==> src/rtl/pipe_ctrl_pkg.sv <==
// Shared encodings for the pipeline stall/flush sequencer: stall-source priority,
// fetch-cancel FSM states and the per-segment control bundle.
package pipe_ctrl_pkg;

   typedef enum logic [2:0] {
      SRC_NONE,
      SRC_FLUSH,
      SRC_MEM,
      SRC_DIV,
      SRC_LDUSE,
      SRC_FETCH
   } stall_src_e;

   typedef enum logic {
      ST_RUN,
      ST_DRAIN
   } fetch_state_e;

   // en/flush bit order: [3]=IF/ID, [2]=ID/EX, [1]=EX/MEM, [0]=MEM/WB
   typedef struct packed {
      logic       redirect;
      logic       pc_en;
      logic [3:0] en;
      logic [3:0] flush;
   } seg_ctrl_t;

   function automatic stall_src_e prio_encode(input logic flush, input logic mem,
                                              input logic div, input logic lduse,
                                              input logic fetch);
      if (flush)      return SRC_FLUSH;
      else if (mem)   return SRC_MEM;
      else if (div)   return SRC_DIV;
      else if (lduse) return SRC_LDUSE;
      else if (fetch) return SRC_FETCH;
      else            return SRC_NONE;
   endfunction

   // Every stall holds the stages upstream of its source and bubbles the segment just below it.
   function automatic seg_ctrl_t seg_ctrl(input stall_src_e src);
      seg_ctrl_t c;
      c.redirect = 1'b0;
      c.pc_en    = 1'b1;
      c.en       = 4'b1111;
      c.flush    = 4'b0000;
      case (src)
         SRC_FLUSH: begin c.redirect = 1'b1; c.flush = 4'b1111; end
         SRC_MEM:   begin c.pc_en = 1'b0; c.en = 4'b0001; c.flush = 4'b0001; end
         SRC_DIV:   begin c.pc_en = 1'b0; c.en = 4'b0011; c.flush = 4'b0010; end
         SRC_LDUSE: begin c.pc_en = 1'b0; c.en = 4'b0111; c.flush = 4'b0100; end
         SRC_FETCH: begin c.pc_en = 1'b0; c.en = 4'b1111; c.flush = 4'b1000; end
         default:   ;
      endcase
      return c;
   endfunction

endpackage

==> src/rtl/pipe_ctrl_fetch_cancel_ctr.sv <==
// Outstanding-fetch tracker: counts in-flight instruction requests and, after a
// redirect, marks the responses of the cancelled fetches for discard.
module fetch_cancel_ctr
   import pipe_ctrl_pkg::*;
#(
   parameter int MAX_OUTST = 2,
   parameter int CNT_W     = 2
) (
   input  logic clk,
   input  logic resetn,
   input  logic flush,
   input  logic inst_req_fire,
   input  logic inst_data_ok,
   output logic fetch_allow,
   output logic inst_discard
);

   localparam logic [CNT_W-1:0] MAX_CNT = CNT_W'(MAX_OUTST);

   fetch_state_e     state_q;
   logic [CNT_W-1:0] outst_q;
   logic [CNT_W-1:0] outst_d;
   logic [CNT_W-1:0] cancel_q;
   logic [CNT_W:0]   outst_sum;

   always_comb begin
      outst_sum = {1'b0, outst_q} + {{CNT_W{1'b0}}, inst_req_fire};
      if (inst_data_ok && outst_sum == '0) outst_d = '0;
      else outst_d = CNT_W'(outst_sum - {{CNT_W{1'b0}}, inst_data_ok});
   end

   assign fetch_allow  = (outst_q < MAX_CNT) | inst_data_ok;
   assign inst_discard = (state_q == ST_DRAIN) & inst_data_ok;

   // outst_d is the count that survives this cycle, i.e. exactly the responses a redirect must cancel.
   always_ff @(posedge clk or negedge resetn) begin
      if (!resetn) begin
         state_q  <= ST_RUN;
         outst_q  <= '0;
         cancel_q <= '0;
      end else begin
         outst_q <= outst_d;
         case (state_q)
            ST_RUN: begin
               if (flush && outst_d != '0) begin
                  state_q  <= ST_DRAIN;
                  cancel_q <= outst_d;
               end
            end
            ST_DRAIN: begin
               if (flush) begin
                  cancel_q <= outst_d;
                  if (outst_d == '0) state_q <= ST_RUN;
               end else if (inst_data_ok) begin
                  cancel_q <= cancel_q - CNT_W'(1);
                  if (cancel_q == CNT_W'(1)) state_q <= ST_RUN;
               end
            end
            default: state_q <= ST_RUN;
         endcase
      end
   end

   a_no_overissue: assert property (@(posedge clk) disable iff (!resetn)
      !(inst_req_fire && !fetch_allow));
   a_no_underflow: assert property (@(posedge clk) disable iff (!resetn)
      !(inst_data_ok && outst_q == '0));

endmodule

==> src/rtl/pipe_ctrl.sv <==
// Central stall/flush sequencer for the 5-stage pipeline: priority-arbitrates stall
// sources into segment enables/flushes and carries the delay-slot flag over IF bubbles.
module pipe_ctrl
   import pipe_ctrl_pkg::*;
#(
   parameter int MAX_OUTST = 2,
   parameter int CNT_W     = 2
) (
   input  logic clk,
   input  logic resetn,
   input  logic if_wait,
   input  logic mem_wait,
   input  logic ex_div_busy,
   input  logic id_load_use,
   input  logic id_branch,
   input  logic mem_exc,
   input  logic mem_eret,
   input  logic inst_req_fire,
   input  logic inst_data_ok,
   output logic fetch_allow,
   output logic inst_discard,
   output logic redirect,
   output logic pc_en,
   output logic if_id_en,
   output logic id_ex_en,
   output logic ex_mem_en,
   output logic mem_wb_en,
   output logic if_id_flush,
   output logic id_ex_flush,
   output logic ex_mem_flush,
   output logic mem_wb_flush,
   output logic id_bd_in
);

   stall_src_e src;
   seg_ctrl_t  ctrl;
   logic       flush;
   logic       bd_pending_q;
   logic       bd_pending_d;

   assign flush = mem_exc | mem_eret;

   fetch_cancel_ctr #(
      .MAX_OUTST (MAX_OUTST),
      .CNT_W     (CNT_W)
   ) u_fetch_cancel_ctr (
      .clk           (clk),
      .resetn        (resetn),
      .flush         (flush),
      .inst_req_fire (inst_req_fire),
      .inst_data_ok  (inst_data_ok),
      .fetch_allow   (fetch_allow),
      .inst_discard  (inst_discard)
   );

   always_comb begin
      src  = prio_encode(flush, mem_wait, ex_div_busy, id_load_use, if_wait | inst_discard);
      ctrl = seg_ctrl(src);
   end

   assign redirect     = ctrl.redirect;
   assign pc_en        = ctrl.pc_en;
   assign if_id_en     = ctrl.en[3];
   assign id_ex_en     = ctrl.en[2];
   assign ex_mem_en    = ctrl.en[1];
   assign mem_wb_en    = ctrl.en[0];
   assign if_id_flush  = ctrl.flush[3];
   assign id_ex_flush  = ctrl.flush[2];
   assign ex_mem_flush = ctrl.flush[1];
   assign mem_wb_flush = ctrl.flush[0];

   // A branch leaving ID behind an IF bubble leaves its slot flag pending until a real fetch lands.
   always_comb begin
      bd_pending_d = bd_pending_q;
      case (src)
         SRC_FLUSH, SRC_NONE: bd_pending_d = 1'b0;
         SRC_FETCH:           bd_pending_d = bd_pending_q | id_branch;
         default:             ;
      endcase
   end

   assign id_bd_in = id_branch | bd_pending_q;

   always_ff @(posedge clk or negedge resetn) begin
      if (!resetn) bd_pending_q <= 1'b0;
      else         bd_pending_q <= bd_pending_d;
   end

endmodule

==> config.mk <==
export PLATFORM = asap7
export DESIGN_NAME = pipe_ctrl
export DESIGN_NICKNAME = d
export VERILOG_FILES = /design/src/rtl/pipe_ctrl_pkg.sv /design/src/rtl/pipe_ctrl_fetch_cancel_ctr.sv /design/src/rtl/pipe_ctrl.sv
export SDC_FILE = /design/constraint.sdc
export NUM_CORES = 1
export LEC_CHECK = 0
export BUFFER_PORTS_ARGS = -buffer_cell BUFx3_ASAP7_75t_R
export CORE_MARGIN = 1
export CORE_UTILIZATION = 43
export CORNER = BC
export CTS_CLUSTER_SIZE = 8
export DETAILED_ROUTE_END_ITERATION = 8
export MAX_ROUTING_LAYER = M5
export PLACE_DENSITY = 0.72
export SYNTH_ARGS = -nofsm -noshare
export SYNTH_HDL_FRONTEND = slang
export SYNTH_HIERARCHICAL = 1
export SYNTH_MINIMUM_KEEP_SIZE = 0
export SYNTH_SLANG_ARGS = --single-unit
export TNS_END_PERCENT = 100
==> constraint.sdc <==
# times in ps, capacitances in fF
create_clock -name clk -period 140 [get_ports clk]
set_input_delay 28 -clock clk [delete_from_list [all_inputs] [get_ports clk]]
set_output_delay 28 -clock clk [all_outputs]
set_load 1 [all_outputs]
==> out/summary.txt, run 1 <==
WORST SETUP PATH
----------------------------------------------------------------------------
Worst-path fanout max                                                      3
Top delay family on crit path                                   simple AND/OR/NAND/NOR gates
Kind of end point of the critical path                            output pin
Crit-path slowest cell                                          DFFASRHQNx1_ASAP7_75t_R
Arrival time at the worst endpoint                                    152 ps
Setup CP Type                                                     reg -> out
Startpoint types                                                        flop
Worst EP required                                                     112 ps
Highest cell delay on the worst timing path                            44 ps
Buffer and inverter count on the worst path                                1
List of cells traversed by the critical path                    NOR2x1 -> OR2x2 -> OR4x1 -> NAND2x1 -> BUFx3

FLOORPLANNING
----------------------------------------------------------------------------
Initial cell density of the core                                      45.55%
Top-level I/O count                                                       24
Die Y                                                           6.251 microns
Die Outline Area                                                 39.08 sq um
Placeable core region                                            17.06 sq um
Row cnt                                                                   15
Die Wd                                                          6.251 microns

DRT
----------------------------------------------------------------------------
M4 layer wire length in the routed design                         10 microns
Drt via density                                                        5.301
Drt pass-1 iters                                                           2
Detailed-route wire length per cell                             1.217 microns
First-iteration detailed-routing DRC count                                17
Highest routing layer actually used                                       M5
Remaining antenna violation count after routing                            0
Post-detailed-routing wire length                                174 microns
Wire length on M3                                                 86 microns
Remaining design rule violation count                                      0
Wire length on M2                                                 57 microns
Vias after detailed routing                                              758

LOGIC SYNTHESIS
----------------------------------------------------------------------------
Average footprint of a synthesized cell                         0.1126 sq um
Cell accounting for the most synthesized area                   DFFASRHQNx1_ASAP7_75t_R
Largest cells by area after synthesis                           DFFASRHQNx1_ASAP7_75t_R 29%, AO21x1_ASAP7_75t_R 7.9%, INVx1_ASAP7_75t_R 6.8%
Yosys reg bits                                                             6
Top cells by count, synth                                       12 x INVx1_ASAP7_75t_R, 7 x AO21x1_ASAP7_75t_R, 6 x DFFASRHQNx1_ASAP7_75t_R
Seq/Total Area, Yosys                                                 29.27%
Share of synthesized registers carrying an async set or reset         100.0%
Synth top area share                                                  29.27%
Count of different cell masters after synthesis                           23
Mapped Area                                                      7.771 sq um
Most instantiated flip-flop cell in the synthesis netlist       DFFASRHQNx1_ASAP7_75t_R
Warning count from the yosys run                                          33
Most used standard cell by instance count after synthesis       INVx1_ASAP7_75t_R
Cell count after synthesis                                                69

STATUS
----------------------------------------------------------------------------
Violations in the final reports                                 setup timing
Run status                                                      finished, violations left

STA
----------------------------------------------------------------------------
Final number of hold-violating endpoints                                   0
RSZ-0062 raised after global routing                                    true
Setup Total Neg Slack                                              -94.89 ps
Normalized max-slew margin                                            90.08%
Max Freq                                                            5549 MHz
Share of the clock period used by the worst path after layout         128.7%
Number of setup violations in the final report                             5
Worst clock skew                                                   0.9179 ps
Final count of pins violating max slew                                     0
Worst setup margin                                                 -40.21 ps
Shortest clock period the worst path allows after layout            180.2 ps
Slew at the pin with the worst max-slew slack                       31.76 ps

POWER AND IR DROP
----------------------------------------------------------------------------
Worst ir drop on vdd                                                8.119 mV
Net switching component of the power                             0.0001142 W
Clock network fraction of design power                                 16.1%
Leakage dissipation                                                 7.563 nW
Power Density                                                   25,200 mW/mm^2
Overall Power                                                    0.0003153 W
Combinational Power Share                                              54.6%
Int Pwr                                                          0.0002011 W
Net Sw Frac                                                           36.22%
Part of the total power dissipated in sequential elements              29.2%

CLOCK TREE
----------------------------------------------------------------------------
Number of buffers between clock root and the deepest sink                  2
Total clock sinks                                                          6
Level count of the clock H-tree                                            1
CTS tree                                                                done
Clk slew on worst S/H paths                                             9 ps
Cts bufs inserted                                                          3
Later-pin clock latency in the skew report                             26 ps
Clock tree root buffer cell                                     BUFx2_ASAP7_75t_R

PLACED DESIGN
----------------------------------------------------------------------------
Pre-CTS setup slack                                                -18.19 ps
Gpl congestion                                                        0.5121
Count of buffers from port buffering                                      22
Detailed placement HPWL                                         151.6 microns

CELLS AND AREA
----------------------------------------------------------------------------
Final nets                                                               126
Area growth from synthesis to layout                                  60.98%
End-of-flow core utilization                                          73.33%
Layout cell share with drive strength beyond 1                        50.44%
Diode insertion count for antenna repair                                   0

GRT
----------------------------------------------------------------------------
Largest net degree at the start of global routing                          7
Total congestion overflow                                                  0
Via count of the first global-routing pass                               724
Overall track demand over capacity in global routing                  8.075%
First-pass GRT wire length                                       285 microns

MIN PATH
----------------------------------------------------------------------------
Worst Hold Class                                                 in -> async

RUN
----------------------------------------------------------------------------
Max-cap violation count                                                    0

[cells in the final DEF, fill, tap and decap left out, drive strengths merged]
cell type	n
BUF	42
INV	14
AO21	8
TIEHI	7
DFFASRHQN	6
OR2	5
OR3	5
NOR2	4
NAND2	3
AND3	3
OAI21	3
AO32	2
AOI21	2
AO221	2
OA211	2
OR4	1
AND5	1
XNOR2	1
NOR3	1
MAJ	1
[per-stage QoR]
stage | instance area, sq um | hold WS, ps | instances
6_report | 12.51 | 6.634 | 143
5_1_grt | 12.51 | 5.759 | 143
4_1_cts | 12.42 | 6.362 | 142
3_5_place_dp | 11.82 | 26.95 | 136
3_3_place_gp | 11.82 | 26.55 | 136
2_1_floorplan | 8.136 | 11.10 | 74
[final timing paths]
kind                            cells past startpoint                                    start  slack (ps)                                    endpoint
worst max-delay path                                5     u_fetch_cancel_ctr/state_q$_DFF_PN0_         -40                                       pc_en
worst min-delay path                                2                                   resetn           7        u_fetch_cancel_ctr/state_q$_DFF_PN0_
worst max register to register                      5  u_fetch_cancel_ctr/outst_q[1]$_DFF_PN0_         -11  u_fetch_cancel_ctr/cancel_q[0]$_DFFE_PN0P_
worst min register to register                      2                 bd_pending_q$_DFFE_PN0P_          49                    bd_pending_q$_DFFE_PN0P_
max in group asynchronous                           2                                   resetn         122                    bd_pending_q$_DFFE_PN0P_
min in group clk                                    3                                id_branch          29                    bd_pending_q$_DFFE_PN0P_
[sequential cells by signal, summed over array words and instances (netlist names)]
name / cells
bd_pending_q: 1
u_fetch_cancel_ctr/cancel_q: 2
u_fetch_cancel_ctr/state_q: 1
u_fetch_cancel_ctr/outst_q: 2
[cell families after synthesis]
logic type,count (synthesis),share of synthesized area [%]
and+or+nand+nor,23,27.39
AOI/OAI and AO/OA,19,26.45
buffers and inverters,17,12.01
DFF,6,29.27
other,2,1.126
xor gates and xnor gates,1,2.064
adders and majority gates,1,1.689
[power groups by stage]
stage	clock network [W]	logic [W]	registers [W]
finish	0.0000508	0.000172	0.0000922
global route	0.0000539	0.000179	0.0000935
CTS	0.0000522	0.000169	0.0000927
detailed placement	0	0.000159	0.0000938
global placement	0	0.000158	0.0000934
floorplan	0	0.000105	0.0000930
[per-layer routing]
layer  GRT usage, %  vias to the layer above
M7                -                        -
M6                -                        0
M5            5.226                        0
M4            2.897                       25
M3            11.94                       47
M2            10.65                      374
M1                -                      312
[timing repair]
action / in CTS / in global routing
resized for setup: 3 / 0
hold endpoints to repair: 6 / 0
setup buffers: 2 / 1
pin swaps: 6 / 2
endpoints found under the setup margin: 11 / 12
hold buffers: 1 / 0
[area by class of cell]
cell class	count	area, sq um
well taps	30	0.8748
multi-input cells	44	4.666
fillers	102	4.549
flip-flops and latches	6	2.274
inverters	14	0.6561
tie cells	7	0.3062
repair buffers	39	3.514
clock buffers	3	0.2187
Power figures use the tool's default switching activity.
==> run 2: changes to the inputs <==
--- a/config.mk
+++ b/config.mk
@@ -13,9 +13,8 @@
 export DETAILED_ROUTE_END_ITERATION = 8
 export MAX_ROUTING_LAYER = M5
 export PLACE_DENSITY = 0.72
+export SKIP_LAST_GASP = 1
 export SYNTH_ARGS = -nofsm -noshare
 export SYNTH_HDL_FRONTEND = slang
-export SYNTH_HIERARCHICAL = 1
-export SYNTH_MINIMUM_KEEP_SIZE = 0
 export SYNTH_SLANG_ARGS = --single-unit
 export TNS_END_PERCENT = 100
==> run 2 against run 1 <==
  * The run still ends with setup timing unresolved
  * Hold slack got worse by 0.39 ps
  * Routed wire length unchanged
  * Power increased by 48%
  * Combinational power increased by 69%
  * Cell count increased by 1.4%
  * Fmax increased by 12%
  * Count of clock-buffer cells in the layout unchanged
  * Worst setup slack improved by 20 ps
  * Cell area increased by 1.6%
  * Via count decreased by 1.3%
  * Critical path depth unchanged
==> out/summary.txt, run 2 <==
STATUS
----------------------------------------------------------------------------
Run status                                                      finished, violations left
Violations in the final reports                                 setup timing

POWER AND IR DROP
----------------------------------------------------------------------------
Int Pwr                                                          0.0002937 W
Combinational Power Share                                              62.4%
Overall Power                                                    0.0004655 W
Net Sw Frac                                                           36.90%
Power Density                                                   36,610 mW/mm^2
Part of the total power dissipated in sequential elements              26.7%
Leakage dissipation                                                 7.589 nW
Worst ir drop on vdd                                                9.844 mV
Net switching component of the power                             0.0001718 W
Clock network fraction of design power                                 10.9%

CELLS AND AREA
----------------------------------------------------------------------------
Final nets                                                               128
Most common cell after layout, fill and taps aside              BUFx3_ASAP7_75t_R
Diode insertion count for antenna repair                                   0
Area growth from synthesis to layout                                  64.84%
Commonest non-fill, non-tap cells in the layout                 43 x BUFx3_ASAP7_75t_R, 9 x INVx1_ASAP7_75t_R, 7 x TIEHIx1_ASAP7_75t_R, 6 x OR3x1_ASAP7_75t_R, 6 x DFFASRHQNx1_ASAP7_75t_R
Fill cells                                                                94
End-of-flow core utilization                                          75.50%
Layout cell share with drive strength beyond 1                        55.65%
Largest regs                                                    u_fetch_cancel_ctr.cancel_q x2, u_fetch_cancel_ctr.outst_q x2

STA
----------------------------------------------------------------------------
Share of the clock period used by the worst path after layout         114.8%
Worst clock skew                                                    1.481 ps
Slew at the pin with the worst max-slew slack                       35.83 ps
Number of setup violations in the final report                             5
Final count of pins violating max slew                                     0
Final number of hold-violating endpoints                                   0
RSZ-0062 raised after global routing                                    true
Worst setup margin                                                 -20.68 ps
Max Freq                                                            6224 MHz
Shortest clock period the worst path allows after layout            160.7 ps
Normalized max-slew margin                                            88.80%

DRT
----------------------------------------------------------------------------
First-iteration detailed-routing DRC count                                16
Remaining antenna violation count after routing                            0
Remaining design rule violation count                                      0
Drt pass-1 iters                                                           2
Detailed-route wire length per cell                             1.200 microns
Post-detailed-routing wire length                                174 microns
Drt via density                                                        5.159
Vias after detailed routing                                              748

CLOCK TREE
----------------------------------------------------------------------------
Total clock sinks                                                          6
Clk slew on worst S/H paths                                             9 ps
Later-pin clock latency in the skew report                             27 ps
Number of buffers between clock root and the deepest sink                  2
CTS tree                                                                done
Cts bufs inserted                                                          3
Level count of the clock H-tree                                            1
Clock tree root buffer cell                                     BUFx2_ASAP7_75t_R

LOGIC SYNTHESIS
----------------------------------------------------------------------------
Warning count from the yosys run                                           1
Mapped Area                                                      7.713 sq um
Share of synthesized registers carrying an async set or reset         100.0%
Cell count after synthesis                                                64
Seq/Total Area, Yosys                                                 29.49%
Largest cells by area after synthesis                           DFFASRHQNx1_ASAP7_75t_R 29%, OR3x1_ASAP7_75t_R 6.8%, INVx1_ASAP7_75t_R 6.2%
Cell accounting for the most synthesized area                   DFFASRHQNx1_ASAP7_75t_R
Synth top area share                                                  29.49%
Most used standard cell by instance count after synthesis       INVx1_ASAP7_75t_R
Yosys reg bits                                                             6
Most instantiated flip-flop cell in the synthesis netlist       DFFASRHQNx1_ASAP7_75t_R
Average footprint of a synthesized cell                         0.1205 sq um
Top cells by count, synth                                       11 x INVx1_ASAP7_75t_R, 6 x DFFASRHQNx1_ASAP7_75t_R, 6 x OR3x1_ASAP7_75t_R
Count of different cell masters after synthesis                           27

WORST SETUP PATH
----------------------------------------------------------------------------
Highest cell delay on the worst timing path                            52 ps
Worst EP required                                                     153 ps
Critical path launch point                                      u_fetch_cancel_ctr.outst_q[1]$_DFF_PN0_
Kind of end point of the critical path                                  flop
Worst-path fanout max                                                      5
List of cells traversed by the critical path                    NOR2x2 -> AO32x1 -> OA31x2 -> OR3x1 -> AND3x2
Startpoint types                                                        flop
Minimum setup slack among reg-to-reg paths                            -21 ps
Critical Path Sink                                              u_fetch_cancel_ctr.cancel_q[0]$_DFFE_PN0P_
R2r worst-path depth                                                       5
Endpoint of the worst register-to-register path                 u_fetch_cancel_ctr.cancel_q[0]$_DFFE_PN0P_
Reg-to-reg critical path startpoint                             u_fetch_cancel_ctr.outst_q[1]$_DFF_PN0_
Arrival time at the worst endpoint                                    174 ps
Setup CP Type                                                     reg -> reg
Crit-path slowest cell                                          DFFASRHQNx1_ASAP7_75t_R

FLOORPLANNING
----------------------------------------------------------------------------
Placeable core region                                            16.84 sq um
Row cnt                                                                   15
Die Y                                                           6.235 microns
Die Outline Area                                                 38.88 sq um
Top-level I/O count                                                       24
Die Wd                                                          6.235 microns
Initial cell density of the core                                      45.80%

PLACED DESIGN
----------------------------------------------------------------------------
Detailed placement HPWL                                         148.5 microns
Count of buffers from port buffering                                      22
Gpl congestion                                                        0.5018

RUN
----------------------------------------------------------------------------
Max-cap violation count                                                    0

GRT
----------------------------------------------------------------------------
Overall track demand over capacity in global routing                  8.318%
Total congestion overflow                                                  0
Via count of the first global-routing pass                               771
First-pass GRT wire length                                       301 microns
Largest net degree at the start of global routing                          9

MIN PATH
----------------------------------------------------------------------------
Worst Hold Class                                                 in -> async

## run 2: cell types whose count changed after synthesis, sizes merged, moves of 2 or more
cell / delta
AO221: -2
OA21: +2
OAI21: -2
AO21: -2
OAI22: +2
AND3: +2
OR2: -3
## run 2: worst min-delay path by stage
stage	end	slack [ps]	cells after the start
floorplan	bd_pending_q$_DFFE_PN0P_	11	0
global placement	bd_pending_q$_DFFE_PN0P_	26	1
detailed placement	u_fetch_cancel_ctr.cancel_q[0]$_DFFE_PN0P_	26	1
CTS	u_fetch_cancel_ctr.state_q$_DFF_PN0_	6	2
global route	u_fetch_cancel_ctr.state_q$_DFF_PN0_	6	2
finish	u_fetch_cancel_ctr.state_q$_DFF_PN0_	6	2
## run 2: per-layer routing
metal  up-vias  global-route usage (%)  wire (microns)
M7           -                       -               0
M2         388                   10.40              51
M3          41                   14.96              95
M1         310                       -               -
M5           0                   1.781               5
M6           0                       -               0
M4           9                   3.708              21
## run 2: final cells by class
class / count / area (sq um) / area share [%]
tie cells: 7 / 0.3062 / 2.408
repair buffers: 44 / 3.835 / 30.16
clock buffers: 3 / 0.2187 / 1.720
inverters: 13 / 0.6269 / 4.931
well taps: 30 / 0.8748 / 6.881
flip-flops and latches: 6 / 2.274 / 17.89
multi-input cells: 42 / 4.578 / 36.01
## run 2: kinds of logic after synthesis
logic type	synth area share, %
AND/OR/NAND/NOR	27.79
AO/OA/AOI/OAI	29.49
buffers and inverters	10.59
flip-flops	29.49
XOR/XNOR	2.079
other	0.5671
## run 2: per-stage QoR
step	setup WS (ps)	std cells	instance area (sq um)	setup TNS [ps]	hold slack, ps
2_1_floorplan	-24.78	70	7.975	-37.65	11.10
3_3_place_gp	-16.91	139	12.22	-27.49	25.78
3_5_place_dp	-19.53	139	12.22	-32.60	26.05
4_1_cts	-20.92	145	12.70	-74.90	6.378
5_1_grt	-24.06	145	12.71	-96.50	5.925
6_report	-20.68	145	12.71	-76.57	6.243
## run 2: repair_timing
item / 4_1_cts / 5_1_grt
hold buffers: 1 / 0
setup endpoints to repair: 5 / 8
endpoints found under the hold margin: 6 / 0
setup buffers: 2 / 1
gates resized for setup: 1 / 1
pin swaps: 4 / 7
## run 2: power by group through the flow
stage / Sequential (W) / Combinational (W) / Clock, W
6_report: 0.000124 / 0.000291 / 0.0000508
5_1_grt: 0.000126 / 0.000303 / 0.0000533
4_1_cts: 0.000124 / 0.000290 / 0.0000510
3_5_place_dp: 0.000126 / 0.000278 / 0
3_3_place_gp: 0.000126 / 0.000275 / 0
2_1_floorplan: 0.000127 / 0.000167 / 0
## run 2: worst max-delay path, delay by kind of cell (launching register included)
family           cells  cell delay (ps)
AO/OA/AOI/OAI        2               50
flip-flops           1               52
AND/OR/NAND/NOR      3               44
==> run 3: changes to the inputs <==
--- a/config.mk
+++ b/config.mk
@@ -11,6 +11,7 @@
 export CORNER = BC
 export CTS_CLUSTER_SIZE = 8
 export DETAILED_ROUTE_END_ITERATION = 8
+export HOLD_SLACK_MARGIN = 15.0
 export MAX_ROUTING_LAYER = M5
 export PLACE_DENSITY = 0.72
 export SKIP_LAST_GASP = 1
==> run 3 against run 2 <==
  * The flow still finishes with violations (setup timing)
  * Power grew 1.8%
  * Sequential cell count did not move
  * Routed wire length is 0.57% higher
  * Global-route usage decreased by 0.053 points
  * Via count grew 2.5%
  * Worst setup slack got worse by 1.1 ps
  * First-iteration DRC count is 56% lower
  * Sequential power is essentially flat
  * Hold slack gained 11 ps
  * Die area unchanged
  * Critical endpoint unchanged
  * Highest routed layer unchanged
==> out/summary.txt, run 3 (same netlist as run 2, synthesis figures left out) <==
CELLS AND AREA
-----------------------------------------------------------------------------------
Cell area after layout                                                  12.95 sq um
Largest regs                                                           u_fetch_cancel_ctr.cancel_q x2, u_fetch_cancel_ctr.outst_q x2
Area growth from synthesis to layout                                         67.86%
Footprint of the multi-input gates                                      4.578 sq um
Count of placed standard cells in the final layout, fillers left out            148
Sequential cell area                                                    2.274 sq um
Commonest non-fill, non-tap cells in the layout                        45 x BUFx3_ASAP7_75t_R, 10 x INVx1_ASAP7_75t_R, 7 x TIEHIx1_ASAP7_75t_R, 6 x OR3x1_ASAP7_75t_R, 6 x DFFASRHQNx1_ASAP7_75t_R
Fill cells                                                                       91
End-of-flow core utilization                                                 76.88%
Layout cell share with drive strength beyond 1                               55.93%
Most common cell after layout, fill and taps aside                     BUFx3_ASAP7_75t_R
Diode insertion count for antenna repair                                          0
Final nets                                                                      131

FLOORPLANNING
-----------------------------------------------------------------------------------
Die Outline Area                                                        38.88 sq um
Die Y                                                                  6.235 microns
Die Wd                                                                 6.235 microns
Top-level I/O count                                                              24
Placeable core region                                                   16.84 sq um
Initial cell density of the core                                             45.80%
Row cnt                                                                          15

GRT
-----------------------------------------------------------------------------------
First-pass GRT wire length                                              300 microns
Total congestion overflow                                                         0
Via count of the first global-routing pass                                      772
Largest net degree at the start of global routing                                 9
Overall track demand over capacity in global routing                         8.265%

DRT
-----------------------------------------------------------------------------------
Vias after detailed routing                                                     767
Detailed-route wire length per cell                                    1.182 microns
Drt pass-1 iters                                                                  2
Remaining antenna violation count after routing                                   0
First-iteration detailed-routing DRC count                                        7
Remaining design rule violation count                                             0
Post-detailed-routing wire length                                       175 microns
Drt via density                                                               5.182

CLOCK TREE
-----------------------------------------------------------------------------------
CTS tree                                                                       done
Cts bufs inserted                                                                 3
Level count of the clock H-tree                                                   1
Clock tree root buffer cell                                            BUFx2_ASAP7_75t_R
Clk slew on worst S/H paths                                                    9 ps
Number of buffers between clock root and the deepest sink                         2
Later-pin clock latency in the skew report                                    26 ps
Total clock sinks                                                                 6

WORST SETUP PATH
-----------------------------------------------------------------------------------
Worst EP required                                                            152 ps
Critical Path Sink                                                     u_fetch_cancel_ctr.cancel_q[0]$_DFFE_PN0P_
List of cells traversed by the critical path                           NOR2x2 -> AO32x1 -> OA31x2 -> OR3x1 -> AND3x2
Kind of end point of the critical path                                         flop
Minimum setup slack among reg-to-reg paths                                   -22 ps
Arrival time at the worst endpoint                                           174 ps
Startpoint types                                                               flop
Endpoint of the worst register-to-register path                        u_fetch_cancel_ctr.cancel_q[0]$_DFFE_PN0P_
R2r worst-path depth                                                              5
Highest cell delay on the worst timing path                                   52 ps
Crit-path slowest cell                                                 DFFASRHQNx1_ASAP7_75t_R
Setup CP Type                                                            reg -> reg
Critical path launch point                                             u_fetch_cancel_ctr.outst_q[1]$_DFF_PN0_
Reg-to-reg critical path startpoint                                    u_fetch_cancel_ctr.outst_q[1]$_DFF_PN0_
Worst-path fanout max                                                             5

STA
-----------------------------------------------------------------------------------
Post-Route Hold Slack                                                      17.01 ps
Shortest clock period the worst path allows after layout                   161.8 ps
RSZ-0062 raised after global routing                                           true
Max Freq                                                                   6182 MHz
Share of the clock period used by the worst path after layout                115.5%
Final number of hold-violating endpoints                                          0
Number of setup violations in the final report                                    6
Worst clock skew                                                          0.9571 ps
Final count of pins violating max slew                                            0
Normalized max-slew margin                                                   88.66%
Worst setup margin                                                        -21.75 ps
Setup Total Neg Slack                                                     -79.56 ps
Slew at the pin with the worst max-slew slack                              36.30 ps

POWER AND IR DROP
-----------------------------------------------------------------------------------
Worst ir drop on vdd                                                       10.36 mV
Power Density                                                          36,590 mW/mm^2
Leakage dissipation                                                        7.784 nW

MIN PATH
-----------------------------------------------------------------------------------
Cell depth of the worst hold path                                                 3
Worst Hold Class                                                          in -> reg

RUN
-----------------------------------------------------------------------------------
Max-cap violation count                                                           0

STATUS
-----------------------------------------------------------------------------------
Violations in the final reports                                        setup timing
Run status                                                             finished, violations left

PLACED DESIGN
-----------------------------------------------------------------------------------
Detailed placement HPWL                                                148.5 microns
Post-detailed-placement cell area                                       12.22 sq um
Number of placed instances with taps included                                   139
Count of buffers from port buffering                                             22
Gpl congestion                                                               0.5018

==> run 3: layer usage <==
metal	wire length (microns)	up-vias	GRT usage, %
M1	-	316	-
M2	50	391	10.71
M3	94	47	14.60
M4	24	13	3.592
M5	6	0	1.781
M6	0	0	-
M7	0	-	-
==> run 3: area by class of cell <==
cell class	instances	share of cell area (%)
Tie cell	7	2.365
Clock buffer	3	1.689
Inverter	13	4.730
Timing Repair Buffer	47	31.53
Sequential cell	6	17.57
Multi-Input combinational cell	42	35.36
Tap cell	30	6.757
==> run 3: metrics by stage <==
step                      power (W)  setup slack (ps)
after floorplan           0.0002936            -24.78
after global placement    0.0004009            -16.91
after detailed placement  0.0004038            -19.53
after CTS                 0.0004650            -20.92
after global routing      0.0004907            -25.13
final                     0.0004737            -21.75
==> run 3: report_power, final <==
group | switching (W) | internal (W) | leakage [nW]
clock | 0.0000211 | 0.0000283 | 0.130
combinational | 0.000124 | 0.000176 | 6.98
sequential | 0.0000271 | 0.0000970 | 0.677
total | 0.000172 | 0.000302 | 7.78
==> run 3: repair_timing <==
action | in CTS | in global routing
pin swaps | 4 | 8
hold endpoints to repair | 6 | 0
hold buffers | 2 | 0
setup buffers | 2 | 3
setup endpoints to repair | 5 | 7
gates resized for setup | 1 | 0
==> run 3: worst min path at each step <==
stage,from,endpoint,slack (ps)
6_report,id_branch,bd_pending_q$_DFFE_PN0P_,17
5_1_grt,id_branch,bd_pending_q$_DFFE_PN0P_,17
4_1_cts,id_branch,bd_pending_q$_DFFE_PN0P_,16
3_3_place_gp,resetn,bd_pending_q$_DFFE_PN0P_,26
3_5_place_dp,resetn,u_fetch_cancel_ctr.cancel_q[0]$_DFFE_PN0P_,26
2_1_floorplan,resetn,bd_pending_q$_DFFE_PN0P_,11
==> run 3: critical path: cells and delay by family (launching register included) <==
family           cells  cell delay, ps
flip-flops           1              52
AND/OR/NAND/NOR      3              44
AO/OA/AOI/OAI        2              51
